$ cat src/rtl/gpio_regfile_pkg.sv
`default_nettype none
// ============================================================================
// Module      : gpio_regfile_pkg
// Description : Shared constants for the GPIO command decoder / register file:
//               opcodes, command-word field positions, counter kind indices.
// Revision    : 1.0 - initial release
// ============================================================================
package gpio_regfile_pkg;

  // Command opcodes carried in i_gpio[OPC_MSB:OPC_LSB]
  localparam logic [7:0] OPC_RST   = 8'h01;
  localparam logic [7:0] OPC_LOG   = 8'h03;
  localparam logic [7:0] OPC_RAMRD = 8'h04;
  localparam logic [7:0] OPC_SNAP  = 8'h05;
  localparam logic [7:0] OPC_CNTRD = 8'h06;
  localparam logic [7:0] OPC_STAT  = 8'h07;

  // Command word layout: [31:24] opcode, [23] strobe, [22:0] payload
  localparam int OPC_MSB    = 31;
  localparam int OPC_LSB    = 24;
  localparam int STROBE_BIT = 23;

  // Counter kind within a channel's word group
  localparam int KIND_ERR = 0;
  localparam int KIND_BIT = 1;

  // Only recognised opcodes execute, pulse o_cmd_strobe and bump cmd_cnt
  function automatic logic opc_is_known(input logic [7:0] opc);
    logic known;
    known = 1'b0;
    case (opc)
      OPC_RST, OPC_LOG, OPC_RAMRD, OPC_SNAP, OPC_CNTRD, OPC_STAT: known = 1'b1;
      default: known = 1'b0;
    endcase
    return known;
  endfunction

endpackage
`default_nettype wire

$ cat src/rtl/gpio_strobe_detect.sv
`default_nettype none
// ============================================================================
// Module      : gpio_strobe_detect
// Description : Registers the GPIO command word and emits a one-cycle execute
//               pulse on the rising edge of the strobe bit, together with the
//               command word that caused it. With GPIO_REGF_SYNC_EN defined
//               the word first passes a 2-flop synchroniser (one extra cycle).
// Revision    : 1.0 - initial release
// ============================================================================
module gpio_strobe_detect
  import gpio_regfile_pkg::*;
#(
  parameter int NB_GPIO = 32
) (
  input  logic               clk,
  input  logic               i_reset,
  input  logic [NB_GPIO-1:0] i_gpio,
  output logic [NB_GPIO-1:0] o_cmd,
  output logic               o_exec
);

  logic [NB_GPIO-1:0] in_d, in_q;
  logic [NB_GPIO-1:0] cmd_d, cmd_q;
  logic               prev_d, prev_q;
  logic               exec_d, exec_q;

`ifdef GPIO_REGF_SYNC_EN
  logic [NB_GPIO-1:0] sync_d, sync_q;

  // First synchroniser stage; strobe resets high so a held strobe never fires
  always_ff @(posedge clk or negedge i_reset) begin
    if (!i_reset) begin
      sync_q             <= '0;
      sync_q[STROBE_BIT] <= 1'b1;
    end else begin
      sync_q <= sync_d;
    end
  end

  always_comb begin
    sync_d = i_gpio;
    in_d   = sync_q;
  end
`else
  always_comb begin
    in_d = i_gpio;
  end
`endif

  // Edge detect on the registered strobe; command word travels with the pulse
  always_comb begin
    prev_d = in_q[STROBE_BIT];
    exec_d = in_q[STROBE_BIT] & ~prev_q;
    cmd_d  = in_q;
  end

  // Input register and detector pipeline; strobe history resets to 1
  always_ff @(posedge clk or negedge i_reset) begin
    if (!i_reset) begin
      in_q             <= '0;
      in_q[STROBE_BIT] <= 1'b1;
      prev_q           <= 1'b1;
      exec_q           <= 1'b0;
      cmd_q            <= '0;
    end else begin
      in_q   <= in_d;
      prev_q <= prev_d;
      exec_q <= exec_d;
      cmd_q  <= cmd_d;
    end
  end

  assign o_cmd  = cmd_q;
  assign o_exec = exec_q;

endmodule
`default_nettype wire

$ cat src/rtl/gpio_cmd_regfile.sv
`default_nettype none
// ============================================================================
// Module      : gpio_cmd_regfile
// Description : GPIO command decoder and register file. Executes one command
//               per strobe rising edge, drives soft-reset / logging / RAM-read
//               controls, snapshots N_CH error and bit counters into shadow
//               registers and muxes RAM data, counter words or status back
//               onto o_gpio. Optional macro GPIO_REGF_SYNC_EN adds an input
//               synchroniser (see gpio_strobe_detect).
// Revision    : 1.0 - initial release
// ============================================================================
module gpio_cmd_regfile
  import gpio_regfile_pkg::*;
#(
  parameter int NB_GPIO = 32,
  parameter int NB_CNT  = 64,
  parameter int N_CH    = 2,
  parameter int NB_ADDR = 16
) (
  input  logic                   clk,
  input  logic                   i_reset,
  input  logic [NB_GPIO-1:0]     i_gpio,
  output logic [NB_GPIO-1:0]     o_gpio,
  input  logic [N_CH*NB_CNT-1:0] i_cnt_err,
  input  logic [N_CH*NB_CNT-1:0] i_cnt_bit,
  input  logic [NB_GPIO-1:0]     i_ram_data,
  output logic                   o_rst_soft,
  output logic [2:0]             o_log_sel,
  output logic                   o_log_wr_en,
  output logic                   o_ram_rd_en,
  output logic [NB_ADDR-1:0]     o_ram_addr,
  output logic                   o_cmd_strobe,
  output logic                   o_snap_valid
);

  localparam int WPC     = NB_CNT / NB_GPIO;
  localparam int N_WORDS = N_CH * 2 * WPC;
  localparam int NB_PAY  = STROBE_BIT;

  logic [NB_GPIO-1:0] w_cmd;
  logic               w_exec;
  logic [7:0]         w_opc;
  logic [NB_PAY-1:0]  w_pay;
  logic               w_run;
  logic               w_snap_load;
  logic               w_unused;

  gpio_strobe_detect #(.NB_GPIO(NB_GPIO)) u_strobe_detect (
    .clk     (clk),
    .i_reset (i_reset),
    .i_gpio  (i_gpio),
    .o_cmd   (w_cmd),
    .o_exec  (w_exec)
  );

  assign w_opc    = w_cmd[OPC_MSB:OPC_LSB];
  assign w_pay    = w_cmd[NB_PAY-1:0];
  assign w_run    = w_exec & opc_is_known(w_opc);
  assign w_unused = ^w_pay[NB_PAY-1:17];

  logic                   rst_soft_d,   rst_soft_q;
  logic [2:0]             log_sel_d,    log_sel_q;
  logic                   log_wr_en_d,  log_wr_en_q;
  logic                   ram_rd_en_d,  ram_rd_en_q;
  logic [NB_ADDR-1:0]     ram_addr_d,   ram_addr_q;
  logic                   cnt_rd_en_d,  cnt_rd_en_q;
  logic [15:0]            cnt_sel_d,    cnt_sel_q;
  logic                   stat_rd_en_d, stat_rd_en_q;
  logic                   cont_mode_d,  cont_mode_q;
  logic [15:0]            cmd_cnt_d,    cmd_cnt_q;
  logic                   cmd_strobe_d, cmd_strobe_q;
  logic                   snap_valid_d, snap_valid_q;
  logic [N_CH*NB_CNT-1:0] shd_err_d,    shd_err_q;
  logic [N_CH*NB_CNT-1:0] shd_bit_d,    shd_bit_q;

  // Command decode; continuous mode and a one-shot share one load strobe
  always_comb begin
    rst_soft_d   = rst_soft_q;
    log_sel_d    = log_sel_q;
    log_wr_en_d  = log_wr_en_q;
    ram_rd_en_d  = ram_rd_en_q;
    ram_addr_d   = ram_addr_q;
    cnt_rd_en_d  = cnt_rd_en_q;
    cnt_sel_d    = cnt_sel_q;
    stat_rd_en_d = stat_rd_en_q;
    cont_mode_d  = cont_mode_q;
    cmd_cnt_d    = cmd_cnt_q;
    w_snap_load  = cont_mode_q;
    if (w_run) begin
      cmd_cnt_d = cmd_cnt_q + 16'd1;
      case (w_opc)
        OPC_RST:   rst_soft_d = w_pay[0];
        OPC_LOG: begin
          log_sel_d   = w_pay[2:0];
          log_wr_en_d = w_pay[3];
        end
        OPC_RAMRD: begin
          ram_rd_en_d = w_pay[16];
          ram_addr_d  = w_pay[NB_ADDR-1:0];
        end
        OPC_SNAP: begin
          cont_mode_d = w_pay[1];
          if (w_pay[0]) w_snap_load = 1'b1;
        end
        OPC_CNTRD: begin
          cnt_rd_en_d = w_pay[16];
          cnt_sel_d   = w_pay[15:0];
        end
        OPC_STAT:  stat_rd_en_d = w_pay[0];
        default:   ;
      endcase
    end
    cmd_strobe_d = w_run;
    snap_valid_d = w_snap_load;
    shd_err_d    = w_snap_load ? i_cnt_err : shd_err_q;
    shd_bit_d    = w_snap_load ? i_cnt_bit : shd_bit_q;
  end

  // Control, mode and shadow state; soft reset is asserted out of reset
  always_ff @(posedge clk or negedge i_reset) begin
    if (!i_reset) begin
      rst_soft_q   <= 1'b1;
      log_sel_q    <= '0;
      log_wr_en_q  <= 1'b0;
      ram_rd_en_q  <= 1'b0;
      ram_addr_q   <= '0;
      cnt_rd_en_q  <= 1'b0;
      cnt_sel_q    <= '0;
      stat_rd_en_q <= 1'b0;
      cont_mode_q  <= 1'b0;
      cmd_cnt_q    <= '0;
      cmd_strobe_q <= 1'b0;
      snap_valid_q <= 1'b0;
      shd_err_q    <= '0;
      shd_bit_q    <= '0;
    end else begin
      rst_soft_q   <= rst_soft_d;
      log_sel_q    <= log_sel_d;
      log_wr_en_q  <= log_wr_en_d;
      ram_rd_en_q  <= ram_rd_en_d;
      ram_addr_q   <= ram_addr_d;
      cnt_rd_en_q  <= cnt_rd_en_d;
      cnt_sel_q    <= cnt_sel_d;
      stat_rd_en_q <= stat_rd_en_d;
      cont_mode_q  <= cont_mode_d;
      cmd_cnt_q    <= cmd_cnt_d;
      cmd_strobe_q <= cmd_strobe_d;
      snap_valid_q <= snap_valid_d;
      shd_err_q    <= shd_err_d;
      shd_bit_q    <= shd_bit_d;
    end
  end

  // Flatten shadows into GPIO words: index ((ch*2 + kind)*WPC + word)
  logic [NB_GPIO-1:0] w_words [N_WORDS];
  for (genvar ch = 0; ch < N_CH; ch++) begin : g_ch
    for (genvar wd = 0; wd < WPC; wd++) begin : g_wd
      assign w_words[(ch*2 + KIND_ERR)*WPC + wd] = shd_err_q[ch*NB_CNT + wd*NB_GPIO +: NB_GPIO];
      assign w_words[(ch*2 + KIND_BIT)*WPC + wd] = shd_bit_q[ch*NB_CNT + wd*NB_GPIO +: NB_GPIO];
    end
  end

  logic [NB_GPIO-1:0] w_cnt_word;
  logic [NB_GPIO-1:0] w_status;

  // Readback mux: RAM beats counters beats status; out-of-range selects read 0
  always_comb begin
    w_cnt_word = '0;
    for (int i = 0; i < N_WORDS; i++) begin
      if (cnt_sel_q == 16'(i)) w_cnt_word = w_words[i];
    end
    w_status = {cmd_cnt_q, {(NB_GPIO-17){1'b0}}, cont_mode_q};
    if (ram_rd_en_q)       o_gpio = i_ram_data;
    else if (cnt_rd_en_q)  o_gpio = w_cnt_word;
    else if (stat_rd_en_q) o_gpio = w_status;
    else                   o_gpio = '0;
  end

  assign o_rst_soft   = rst_soft_q;
  assign o_log_sel    = log_sel_q;
  assign o_log_wr_en  = log_wr_en_q;
  assign o_ram_rd_en  = ram_rd_en_q;
  assign o_ram_addr   = ram_addr_q;
  assign o_cmd_strobe = cmd_strobe_q;
  assign o_snap_valid = snap_valid_q;

endmodule
`default_nettype wire

$ cat config.mk
export PLATFORM = ihp-sg13g2
export DESIGN_NAME = gpio_cmd_regfile
export DESIGN_NICKNAME = d
export VERILOG_FILES = /design/src/rtl/gpio_regfile_pkg.sv /design/src/rtl/gpio_strobe_detect.sv /design/src/rtl/gpio_cmd_regfile.sv
export SDC_FILE = /design/constraint.sdc
export NUM_CORES = 1
export LEC_CHECK = 0
export BUFFER_PORTS_ARGS = -buffer_cell sg13g2_buf_2
export CORE_MARGIN = 20
export CORE_UTILIZATION = 40
export DETAILED_ROUTE_END_ITERATION = 8
export GPL_ROUTABILITY_DRIVEN = 1
export PLACE_DENSITY = 0.65
export SYNTH_ARGS = -nofsm -noshare
export SYNTH_HDL_FRONTEND = slang
export SYNTH_HIERARCHICAL = 1
export SYNTH_SLANG_ARGS = --single-unit
$ cat constraint.sdc
create_clock -name clk -period 1.4 [get_ports clk]
set_input_delay 0.14 -clock clk [delete_from_list [all_inputs] [get_ports clk]]
set_output_delay 0.14 -clock clk [all_outputs]
set_load 0.05 [all_outputs]
Yosys cells after proc, flatten, opt, wreduce, memory -nomap -nowiden
Index checks and enable logic that the tools add are counted.

Logic and storage cells: 58. Memory bits (writable): 0. ROM bits: 0. Bits in latches: 0. Output and inout bits: 56. Register bits: 381. Memories: 0. Bits of input ports: 322.

Bitwise operators: 3. Magnitude comparators: 0. Div/mod/pow operators: 0. Equality and inequality tests: 13. Multipliers: 0. $add $sub $neg: 1. Reductions and logical operators: 8. Mux-type cells: 15. Shifts and indexed selects: 0.

Operators by type and width (count): $mux W32 (11); $eq A16 B3 Y1 const B (4); $eq A16 B2 Y1 const B (2); $eq A8 B3 Y1 const B (4); $add A16 B1 Y16 const B (1); $eq A16 B1 Y1 const B (1); $logic_not A16 Y1 (1); $reduce_and A2 Y1 (6); $eq A8 B1 Y1 const B (1); $eq A8 B2 Y1 const B (1); $reduce_or A6 Y1 (1); $mux W1 (4); $and A1 B1 Y1 (2); $not A1 Y1 (1).

Longest topological paths before layout
Gate-level depths: netlist of run 1.

Depth after elaboration: 11. Depth in mapped cells: 10. Mapped depth without buffers: 6.

Cells and area by module
Netlist of run 1, hierarchy kept.

By module, submodules not included: gpio_cmd_regfile (times used 1, seq. area each 15431.5 um^2, cells an instance 1107, area each 26700.7 um^2); gpio_strobe_detect (times used 1, seq. area each 3233.3 um^2, cells an instance 69, area each 3256.8 um^2).

Worst setup path before layout of run 1
No wires, ideal clock.

Kind: reg-to-output. Start: register cnt_sel_q[15]. End: output port o_gpio[23]. Cell stages (with the launch flop): 10. Data required time: 1.260 ns. Buffers on the path: 3. Setup slack: -0.234 ns. Arrival time: 1.494 ns. Cells stage by stage: dfrbpq_1 or4_2 nor3_2 buf_8 and2_1 buf_8 buf_8 a22oi_1 and3_1 o21ai_1.

Longest elaborated chain between the ends: 11. Elaborated cells on any way between the ends: 18. Classes of those cells: eq/ne (7); mux (10); reduce/logical (1).

Ends and longest elaborated chain: from (decl) (RTL line gpio_cmd_regfile.sv:67) `logic [15:0] cnt_sel_d, cnt_sel_q;`; from (signal assigned) (RTL line gpio_cmd_regfile.sv:143) `cnt_sel_q <= cnt_sel_d;`; $logic_not A16 Y1 (RTL line gpio_cmd_regfile.sv:170) `if (cnt_sel_q == 16'(i)) w_cnt_word = w_words[i];`; $mux W32 (7 in series) (RTL line gpio_cmd_regfile.sv:170); $mux W32 * (RTL line gpio_cmd_regfile.sv:170); $mux W32 * (RTL line gpio_cmd_regfile.sv:174) `else if (cnt_rd_en_q) o_gpio = w_cnt_word;`; $mux W32 * (RTL line gpio_cmd_regfile.sv:173) `if (ram_rd_en_q) o_gpio = i_ram_data;`; to (decl) (RTL line gpio_cmd_regfile.sv:23) `output logic [NB_GPIO-1:0] o_gpio,`.

Every way passes the cells marked *; elsewhere a longest branch is shown, timed or not.

Final worst setup path of run 1
Start: register cnt_sel_q[15]. End: output port o_gpio[3].

The elaborated chain is that of the path after synthesis.

==> results.json, run 1 <==
{
  "run_status": "complete, but fails checks",
  "violations": "setup timing",
  "fin_setup_tns_ps": -17190,
  "overflow": 0,
  "routedWlPerCell_um": 40.1,
  "max-slew-margin-rel_pct": 87.4,
  "max_freq_ghz": 0.502,
  "finalPower_mw": 29.6,
  "fin_cells": 2098,
  "num_vias": 13100,
  "root_buffer": "buf_8",
  "cp-start-kind": "register",
  "end_kind": "primary output",
  "syn_area_per_cell_um2": 25.2,
  "setup_ws_ps": -592,
  "clk_pin_slew_ps": 30,
  "rsz0062_at_grt": "yes",
  "wl_um": 84100,
  "ioPinCount": 378,
  "clock_sinks": 368,
  "grt_pass1_vias": 14100,
  "maxCapViolCount": 0,
  "hold_path.class": "reg -> reg",
  "slew_violations": 0,
  "yosysWarningCount": 4,
  "critPathKind": "reg -> out",
  "grt_usage_pct": 10.9,
  "area_delta_synth_final_pct": 48.9,
  "p_int_mw": 24.5,
  "portBuffers": 371,
  "cp.arrival_ps": 1850,
  "grt_pass1_wl_um": 117000,
  "drv_fanout": 0,
  "p_seq_share_pct": 59.6,
  "coreArea_mm2": 0.0715,
  "nets": 2420,
  "synth_nets": 1484,
  "min_path_cells": 0,
  "htree_levels": 3,
  "insertion_delay_ps": 340,
  "ff2ff_setup_slack_ps": 40,
  "die_x_um": 311,
  "stdcell_area_mm2": 0.0436,
  "dp_slack_ps": -262,
  "pwr-share-comb_pct": 11.9,
  "r2r_end": "shd_err_q[56]",
  "place_area_mm2": 0.0344,
  "worstHoldStart": "u_strobe_detect/cmd_d[4]",
  "critPathRequiredTime_ps": 1260,
  "dieHeight_um": 311,
  "drive_gt1_share_pct": 31.1,
  "gp_congestion": 0.593,
  "cts_tree": "done",
  "num_rows": 70,
  "placed_cells": 1724,
  "viasPerCell": 6.25,
  "num_antenna_cells": 0,
  "grt_max_degree": 9,
  "r2r_cells": 8,
  "fin_hold_ws_ps": 181,
  "period_share_pct": 142,
  "hold_end": "u_strobe_detect/o_cmd[4]",
  "ant_nets": 0,
  "drc": 0,
  "setup_viol": 32,
  "finClkSkew_ps": 13.9,
  "p_leak_nw": 2240,
  "reg2reg_from": "u_strobe_detect/o_cmd[30]",
  "num-fill-cells": 3207,
  "drt-pass1-iter-count": 5,
  "synthCells": 1162,
  "p_per_area_mw_per_mm2": 679,
  "grt_antenna_before_repair": 0,
  "cts_buffers": 55,
  "syn_area_mm2": 0.0293,
  "utilization_pct": 61.0,
  "switching_share_pct": 17.2,
  "hold_violations": 0,
  "nWellTaps": 0,
  "cts_buffer_depth": 3,
  "clkPwrFrac_pct": 28.5,
  "drt_iter0_markers": 722,
  "period_needed_ps": 1990,
  "tightest_slew_ps": 315,
  "switchingPower_mw": 5.11,
  "dieArea_mm2": 0.0966,
  "critPathMaxFanout": 4,
  "dp_hpwl_um": 62800,
  "ir_worst_vdd_uv": 19900,
  "start_util_pct": 41.0
}
## critical path: stages, from the launching register on
cell      delay (ps)
dfrbpq_2         190
nor4_2           220
nand4_1          210
buf_4            140
nor2_2            60
buf_8             90
buf_2            100
a22oi_1          100
and4_1           120
o21ai_1          120
buf_4            170
## area by class of cell
cell class	count	area (um2)	area share, %
Timing Repair Buffer	962	13100	30.0
Inverter	13	70.8	0.162
Clock buffer	57	2390	5.48
Multi-Input combinational cell	698	10000	23.0
Sequential cell	368	18000	41.3
## state kept, by name (all words and copies together), names as in the netlist
signal / count
cmd_cnt_q: 16
cnt_rd_en_q: 1
cnt_sel_q: 16
cont_mode_q: 1
o_cmd_strobe: 1
o_log_sel: 3
o_log_wr_en: 1
o_ram_addr: 16
o_ram_rd_en: 1
o_rst_soft: 1
o_snap_valid: 1
shd_bit_q: 128
shd_err_q: 128
stat_rd_en_q: 1
u_strobe_detect/cmd_d: 26
u_strobe_detect/o_cmd: 25
u_strobe_detect/o_exec: 1
u_strobe_detect/prev_q: 1
## worst max-delay path by stage
stage | start | end | slack [ps] | cells past startpoint
CTS | cnt_sel_q[14] | o_gpio[28] | -600 | 8
floorplan | cnt_sel_q[3] | o_gpio[23] | -230 | 9
finish | cnt_sel_q[15] | o_gpio[3] | -590 | 10
global route | cnt_sel_q[14] | o_gpio[9] | -750 | 10
detailed placement | cnt_sel_q[12] | o_gpio[5] | -260 | 9
global placement | cnt_sel_q[2] | o_gpio[18] | -250 | 9
## layout by cell type, fill, tap and decap left out, drive strengths merged
cell and count:
and2 18, a221oi 13, nor2b 14, nand4 6, nor3 13, xor2 5
a21o 2, nor4 6, xnor2 11, and3 12, nand2 45, or3 2
a21oi 21, or2 5, a22oi 95, nand2b 7, buf 737, or4 4
nand3 24, dlygate4sd3 282, dfrbpq 368, o21ai 31, nor2 14, and4 13
mux2 337, inv 13
## per-layer routing
layer,vias to the layer above,share of wire (%),wire length [um],global-route usage (%)
Metal2,6310,50,42400,25.9
Metal1,6429,-,-,-
Metal3,375,46,38300,18.1
Metal4,0,4.0,3390,0.544
Metal5,-,0,0,0
## power by group through the flow
stage,Sequential [mW],Clock [mW],Combinational (mW)
2_1_floorplan,17.4,0,1.71
3_3_place_gp,17.7,0,2.75
3_5_place_dp,17.7,0,2.79
4_1_cts,17.7,8.49,3.37
5_1_grt,17.8,8.85,3.77
6_report,17.7,8.44,3.52
## repair_timing
action	CTS	global route
gates resized for setup	98	108
hold endpoints to repair	277	5
gates cloned	0	0
pin swaps	67	53
setup endpoints to repair	141	266
setup buffers	14	24
hold buffers	277	5
(Power assumes the default switching activity.)
==> inputs of run 2 (changes only) <==
CORE_ASPECT_RATIO = 0.75   (was unset)
==> run 2 against run 1 <==
Net effect:
- the run still ends with setup timing unresolved
- clock skew decreased by 6.9 ps
- worst hold slack got worse by 130 ps
- clock power increased by 7.0%
- total power increased by 0.27%
- worst setup slack got worse by 30 ps
- critical path depth unchanged
- sequential share of layout area increased by 5.1 points
- design area decreased by 11%
- cell count decreased by 11%
- critical path type unchanged
- largest power group unchanged
==> results.json, run 2 (synthesis results as in run 1) <==
{
  "run_status": "complete, but fails checks",
  "violations": "setup timing",
  "rsz0062_at_grt": "yes",
  "clkPwrFrac_pct": 30.4,
  "die_x_um": 353,
  "portBuffers": 371,
  "final_common_cell": "buf_2",
  "ant_nets": 0,
  "p_int_mw": 24.7,
  "grt_pass1_wl_um": 109000,
  "end_kind": "primary output",
  "num-fill-cells": 3692,
  "crit_chain": "buf_2 > nor4_2 > nand2_2 > buf_2 > nor3_2 > buf_1 > a22oi_1 > and3_1 > o21ai_1 > buf_4",
  "hold_violations": 0,
  "ir_worst_vdd_uv": 6210,
  "num_antenna_cells": 0,
  "fin_setup_tns_ps": -16340,
  "place_area_mm2": 0.0347,
  "r2r_end": "shd_err_q[22]",
  "r2r_cells": 8,
  "cts_tree": "done",
  "placed_cells": 1738,
  "p_seq_share_pct": 59.3,
  "worstHoldStart": "i_cnt_err[7]",
  "multi_input_area_mm2": 0.0101,
  "critPathRequiredTime_ps": 1260,
  "cp.arrival_ps": 1880,
  "dp_hpwl_um": 64200,
  "grt_usage_pct": 10.2,
  "dieArea_mm2": 0.0968,
  "slew_violations": 0,
  "num_vias": 11700,
  "p_leak_nw": 2420,
  "ff2ff_setup_slack_ps": 90,
  "min_path_cells": 2,
  "p_per_area_mw_per_mm2": 764,
  "root_buffer": "buf_16",
  "period_needed_ps": 2020,
  "stdcell_area_mm2": 0.0389,
  "clk_pin_slew_ps": 20,
  "drv_fanout": 0,
  "clock_sinks": 368,
  "layout_common_cells": "394 x buf_2, 362 x dfrbpq_1, 333 x mux2_1",
  "pwr-share-comb_pct": 10.3,
  "drt-pass1-iter-count": 4,
  "reg2reg_from": "u_strobe_detect/o_cmd[29]",
  "max_freq_ghz": 0.495,
  "drc": 0,
  "fin_cells": 1863,
  "coreArea_mm2": 0.0719,
  "viasPerCell": 6.29,
  "crit_top_cell": "buf_2",
  "critPathMaxFanout": 4,
  "nWellTaps": 0,
  "period_share_pct": 144,
  "switchingPower_mw": 5.06,
  "crit_family": "simple AND/OR/NAND/NOR gates",
  "routedWlPerCell_um": 42.3,
  "drive_gt1_share_pct": 34.9,
  "overflow": 0,
  "insertion_delay_ps": 280,
  "finClkSkew_ps": 7.05,
  "num_rows": 61,
  "ioPinCount": 378,
  "max-slew-margin-rel_pct": 86.6,
  "switching_share_pct": 17.0,
  "cts_buffer_depth": 3,
  "grt_antenna_before_repair": 0,
  "ff_latch_area_mm2": 0.0180,
  "cts_buffers": 55,
  "gp_congestion": 0.568,
  "setup_ws_ps": -622,
  "tightest_slew_ps": 337,
  "area_delta_synth_final_pct": 32.6,
  "max_stage_delay_ps": 240,
  "critPathKind": "reg -> out",
  "drt_iter0_markers": 594,
  "nets": 2185,
  "grt_pass1_vias": 13000,
  "grt_max_degree": 9,
  "hold_path.class": "in -> reg",
  "wl_um": 78700,
  "htree_levels": 3,
  "fin_hold_ws_ps": 50.6,
  "cp-start-kind": "register",
  "setup_viol": 32,
  "dieHeight_um": 274,
  "maxCapViolCount": 0,
  "hold_end": "shd_err_q[7]",
  "start_util_pct": 40.8,
  "slowest_stage": "o21ai_1",
  "critical_path_buf_inv_count": 4,
  "utilization_pct": 54.1
}
[run 2: changes by cell type in the layout (fill, tap and decap cells not counted), sizes merged]
cell,before,now
buf,737,758
dlygate4sd3,282,26
[run 2: worst max path at each step]
stage,slack [ps],cells after the start,endpoint,from
finish,-620,10,o_gpio[31],cnt_sel_q[3]
global route,-710,9,o_gpio[31],cnt_sel_q[11]
CTS,-620,10,o_gpio[31],cnt_sel_q[3]
detailed placement,-380,10,o_gpio[31],cnt_sel_q[4]
global placement,-310,9,o_gpio[30],cnt_sel_q[8]
floorplan,-230,9,o_gpio[23],cnt_sel_q[3]
[run 2: metrics by stage]
step	setup slack, ps	total power, mW
6_report	-622	29.7
5_1_grt	-706	30.5
4_1_cts	-622	29.7
3_5_place_dp	-378	20.5
3_3_place_gp	-311	20.5
2_1_floorplan	-228	19.2
[run 2: power groups by stage]
stage               Combinational (mW)  Sequential, mW  Clock, mW
global route                      3.30            17.8       9.44
finish                            3.06            17.6       9.03
CTS                               3.02            17.6       9.08
detailed placement                2.83            17.7          0
floorplan                         1.71            17.4          0
global placement                  2.79            17.7          0
[run 2: cell type report]
| type | instances | area share, % |
|---|---|---|
| Inverter | 13 | 0.182 |
| Sequential cell | 368 | 46.4 |
| Multi-Input combinational cell | 698 | 25.9 |
| Clock buffer | 57 | 6.65 |
| Timing Repair Buffer | 727 | 20.9 |
[run 2: worst reg2reg max path: stages (launching register included)]
cell	delay, ps
dfrbpq_1	170
nor4_2	160
and3_1	160
nand3_1	100
nand2b_2	90
buf_8	110
buf_16	90
buf_1	130
mux2_1	180
[run 2: routing by layer]
layer	vias up	wire length, um	global-route usage, %
Metal5	-	0	0
Metal3	165	39100	18.7
Metal1	5954	-	-
Metal4	0	1220	0.0689
Metal2	5594	38400	22.5
[run 2: timing repair]
item | 4_1_cts | 5_1_grt
hold endpoints to repair | 26 | 0
pin swaps | 50 | 68
setup buffers | 29 | 22
hold buffers | 26 | 0
endpoints found under the setup margin | 86 | 195
gates cloned | 0 | 0
resized for setup | 86 | 55
==> inputs of run 3 (changes only) <==
PLACE_DENSITY = 0.67   (was 0.65)
==> run 3 against run 2 <==
Net effect:
- the flow still finishes with violations (setup timing)
- utilization rose by 2.3 points
- cell count grew 0.27%
- highest routed layer is now Metal5
- critical path type unchanged
- largest cell class unchanged
- largest power group unchanged
- sequential power is essentially flat
- register-to-register slack got worse by 50 ps
==> results.json, run 3 (synthesis results as in run 1) <==
{
  "run_status": "complete, but fails checks",
  "dp_hpwl_um": 64100,
  "overflow": 0,
  "switchingPower_mw": 5.14,
  "grt_usage_pct": 10.3,
  "p_seq_share_pct": 58.9,
  "clkPwrFrac_pct": 30.2,
  "ant_nets": 0,
  "die_x_um": 353,
  "grt_pass1_wl_um": 111000,
  "fin_setup_tns_ps": -16960,
  "wl_um": 80000,
  "portBuffers": 371,
  "viasPerCell": 6.34,
  "finalPower_mw": 30.0,
  "hold_violations": 0,
  "dieArea_mm2": 0.0968,
  "grt_pass1_vias": 13100,
  "ff_latch_area_mm2": 0.0180,
  "critPathKind": "reg -> out",
  "cts_buffer_depth": 3,
  "drt-pass1-iter-count": 5,
  "num-fill-cells": 3535,
  "drive_gt1_share_pct": 36.0,
  "p_int_mw": 24.8,
  "drc": 0,
  "place_area_mm2": 0.0348,
  "crit_start": "cnt_sel_q[15]",
  "htree_levels": 3,
  "area_delta_synth_final_pct": 38.2,
  "grt_max_degree": 9,
  "period_share_pct": 143,
  "max-slew-margin-rel_pct": 87.1,
  "nets": 2190,
  "switching_share_pct": 17.2,
  "clk_pin_slew_ps": 30,
  "cp.arrival_ps": 1860,
  "critPathMaxFanout": 5,
  "layout_common_cells": "400 x buf_2, 365 x dfrbpq_1, 333 x mux2_1",
  "max_freq_ghz": 0.501,
  "period_needed_ps": 2000,
  "root_buffer": "buf_16",
  "nWellTaps": 0,
  "grt_antenna_before_repair": 0,
  "drt_iter0_markers": 567,
  "setup_ws_ps": -597,
  "pwr-share-comb_pct": 11.0,
  "utilization_pct": 56.3,
  "cts_buffers": 55,
  "hold_path.class": "in -> reg",
  "ir_worst_vdd_uv": 15300,
  "final_common_cell": "buf_2",
  "reg2reg_from": "u_strobe_detect/o_cmd[30]",
  "multi_input_area_mm2": 0.0101,
  "placed_cells": 1720,
  "coreArea_mm2": 0.0719,
  "insertion_delay_ps": 280,
  "dieHeight_um": 274,
  "tightest_slew_ps": 323,
  "cp-start-kind": "register",
  "routedWlPerCell_um": 42.8,
  "cts_tree": "done",
  "start_util_pct": 40.8,
  "p_leak_nw": 2380,
  "ioPinCount": 378,
  "rsz0062_at_grt": "yes",
  "end_kind": "primary output",
  "slew_violations": 0,
  "num_antenna_cells": 0,
  "violations": "setup timing",
  "fin_cells": 1868,
  "stdcell_area_mm2": 0.0405,
  "gp_congestion": 0.577,
  "p_per_area_mw_per_mm2": 739,
  "fin_hold_ws_ps": 53.8,
  "clock_sinks": 368,
  "setup_viol": 32,
  "maxCapViolCount": 0,
  "num_rows": 61,
  "dp_slack_ps": -365,
  "num_vias": 11800,
  "critPathRequiredTime_ps": 1260,
  "finClkSkew_ps": 10.8,
  "drv_fanout": 0,
  "worstHoldStart": "i_cnt_err[21]"
}
run 3: path summary, 6_finish.rpt:
path,end,slack [ps],cells after the start
min in group asynchronous,shd_err_q[66],170,1
min,shd_err_q[21],50,2
max reg2reg,shd_bit_q[100],40,8
min reg2reg,u_strobe_detect/o_cmd[11],190,0
max,o_gpio[30],-600,9
max in group asynchronous,shd_bit_q[6],480,5
run 3: repair_timing:
action,CTS,global route
gates cloned,0,0
gates resized for setup,120,81
pin swaps,60,51
endpoints found under the setup margin,124,291
setup buffers,22,28
hold buffers,47,0
endpoints found under the hold margin,47,0
run 3: worst max-delay path, stage by stage, from the launching register on:
cell,delay [ps]
dfrbpq_1,190
or4_2,290
nor3_2,230
buf_1,140
buf_1,90
buf_2,90
nand3_1,120
and4_2,160
o21ai_1,90
buf_4,170
run 3: power by group through the flow:
stage / sequential, mW / combinational, mW / clock [mW]
6_report: 17.6 / 3.28 / 9.04
4_1_cts: 17.6 / 3.07 / 9.05
3_3_place_gp: 17.7 / 2.80 / 0
5_1_grt: 17.8 / 3.51 / 9.39
2_1_floorplan: 17.4 / 1.71 / 0
3_5_place_dp: 17.7 / 2.83 / 0
run 3: cell type report:
class | instances | area share (%)
Sequential cell | 368 | 44.5
Timing Repair Buffer | 732 | 24.1
Inverter | 13 | 0.175
Clock buffer | 57 | 6.38
Multi-Input combinational cell | 698 | 24.9
run 3: per-layer routing:
metal / track usage, % / vias to the layer above / wire (um)
Metal1: - / 5955 / -
Metal2: 22.7 / 5650 / 39300
Metal3: 18.8 / 220 / 39200
Metal4: 0.0430 / 10 / 1460
Metal5: 0 / - / 37
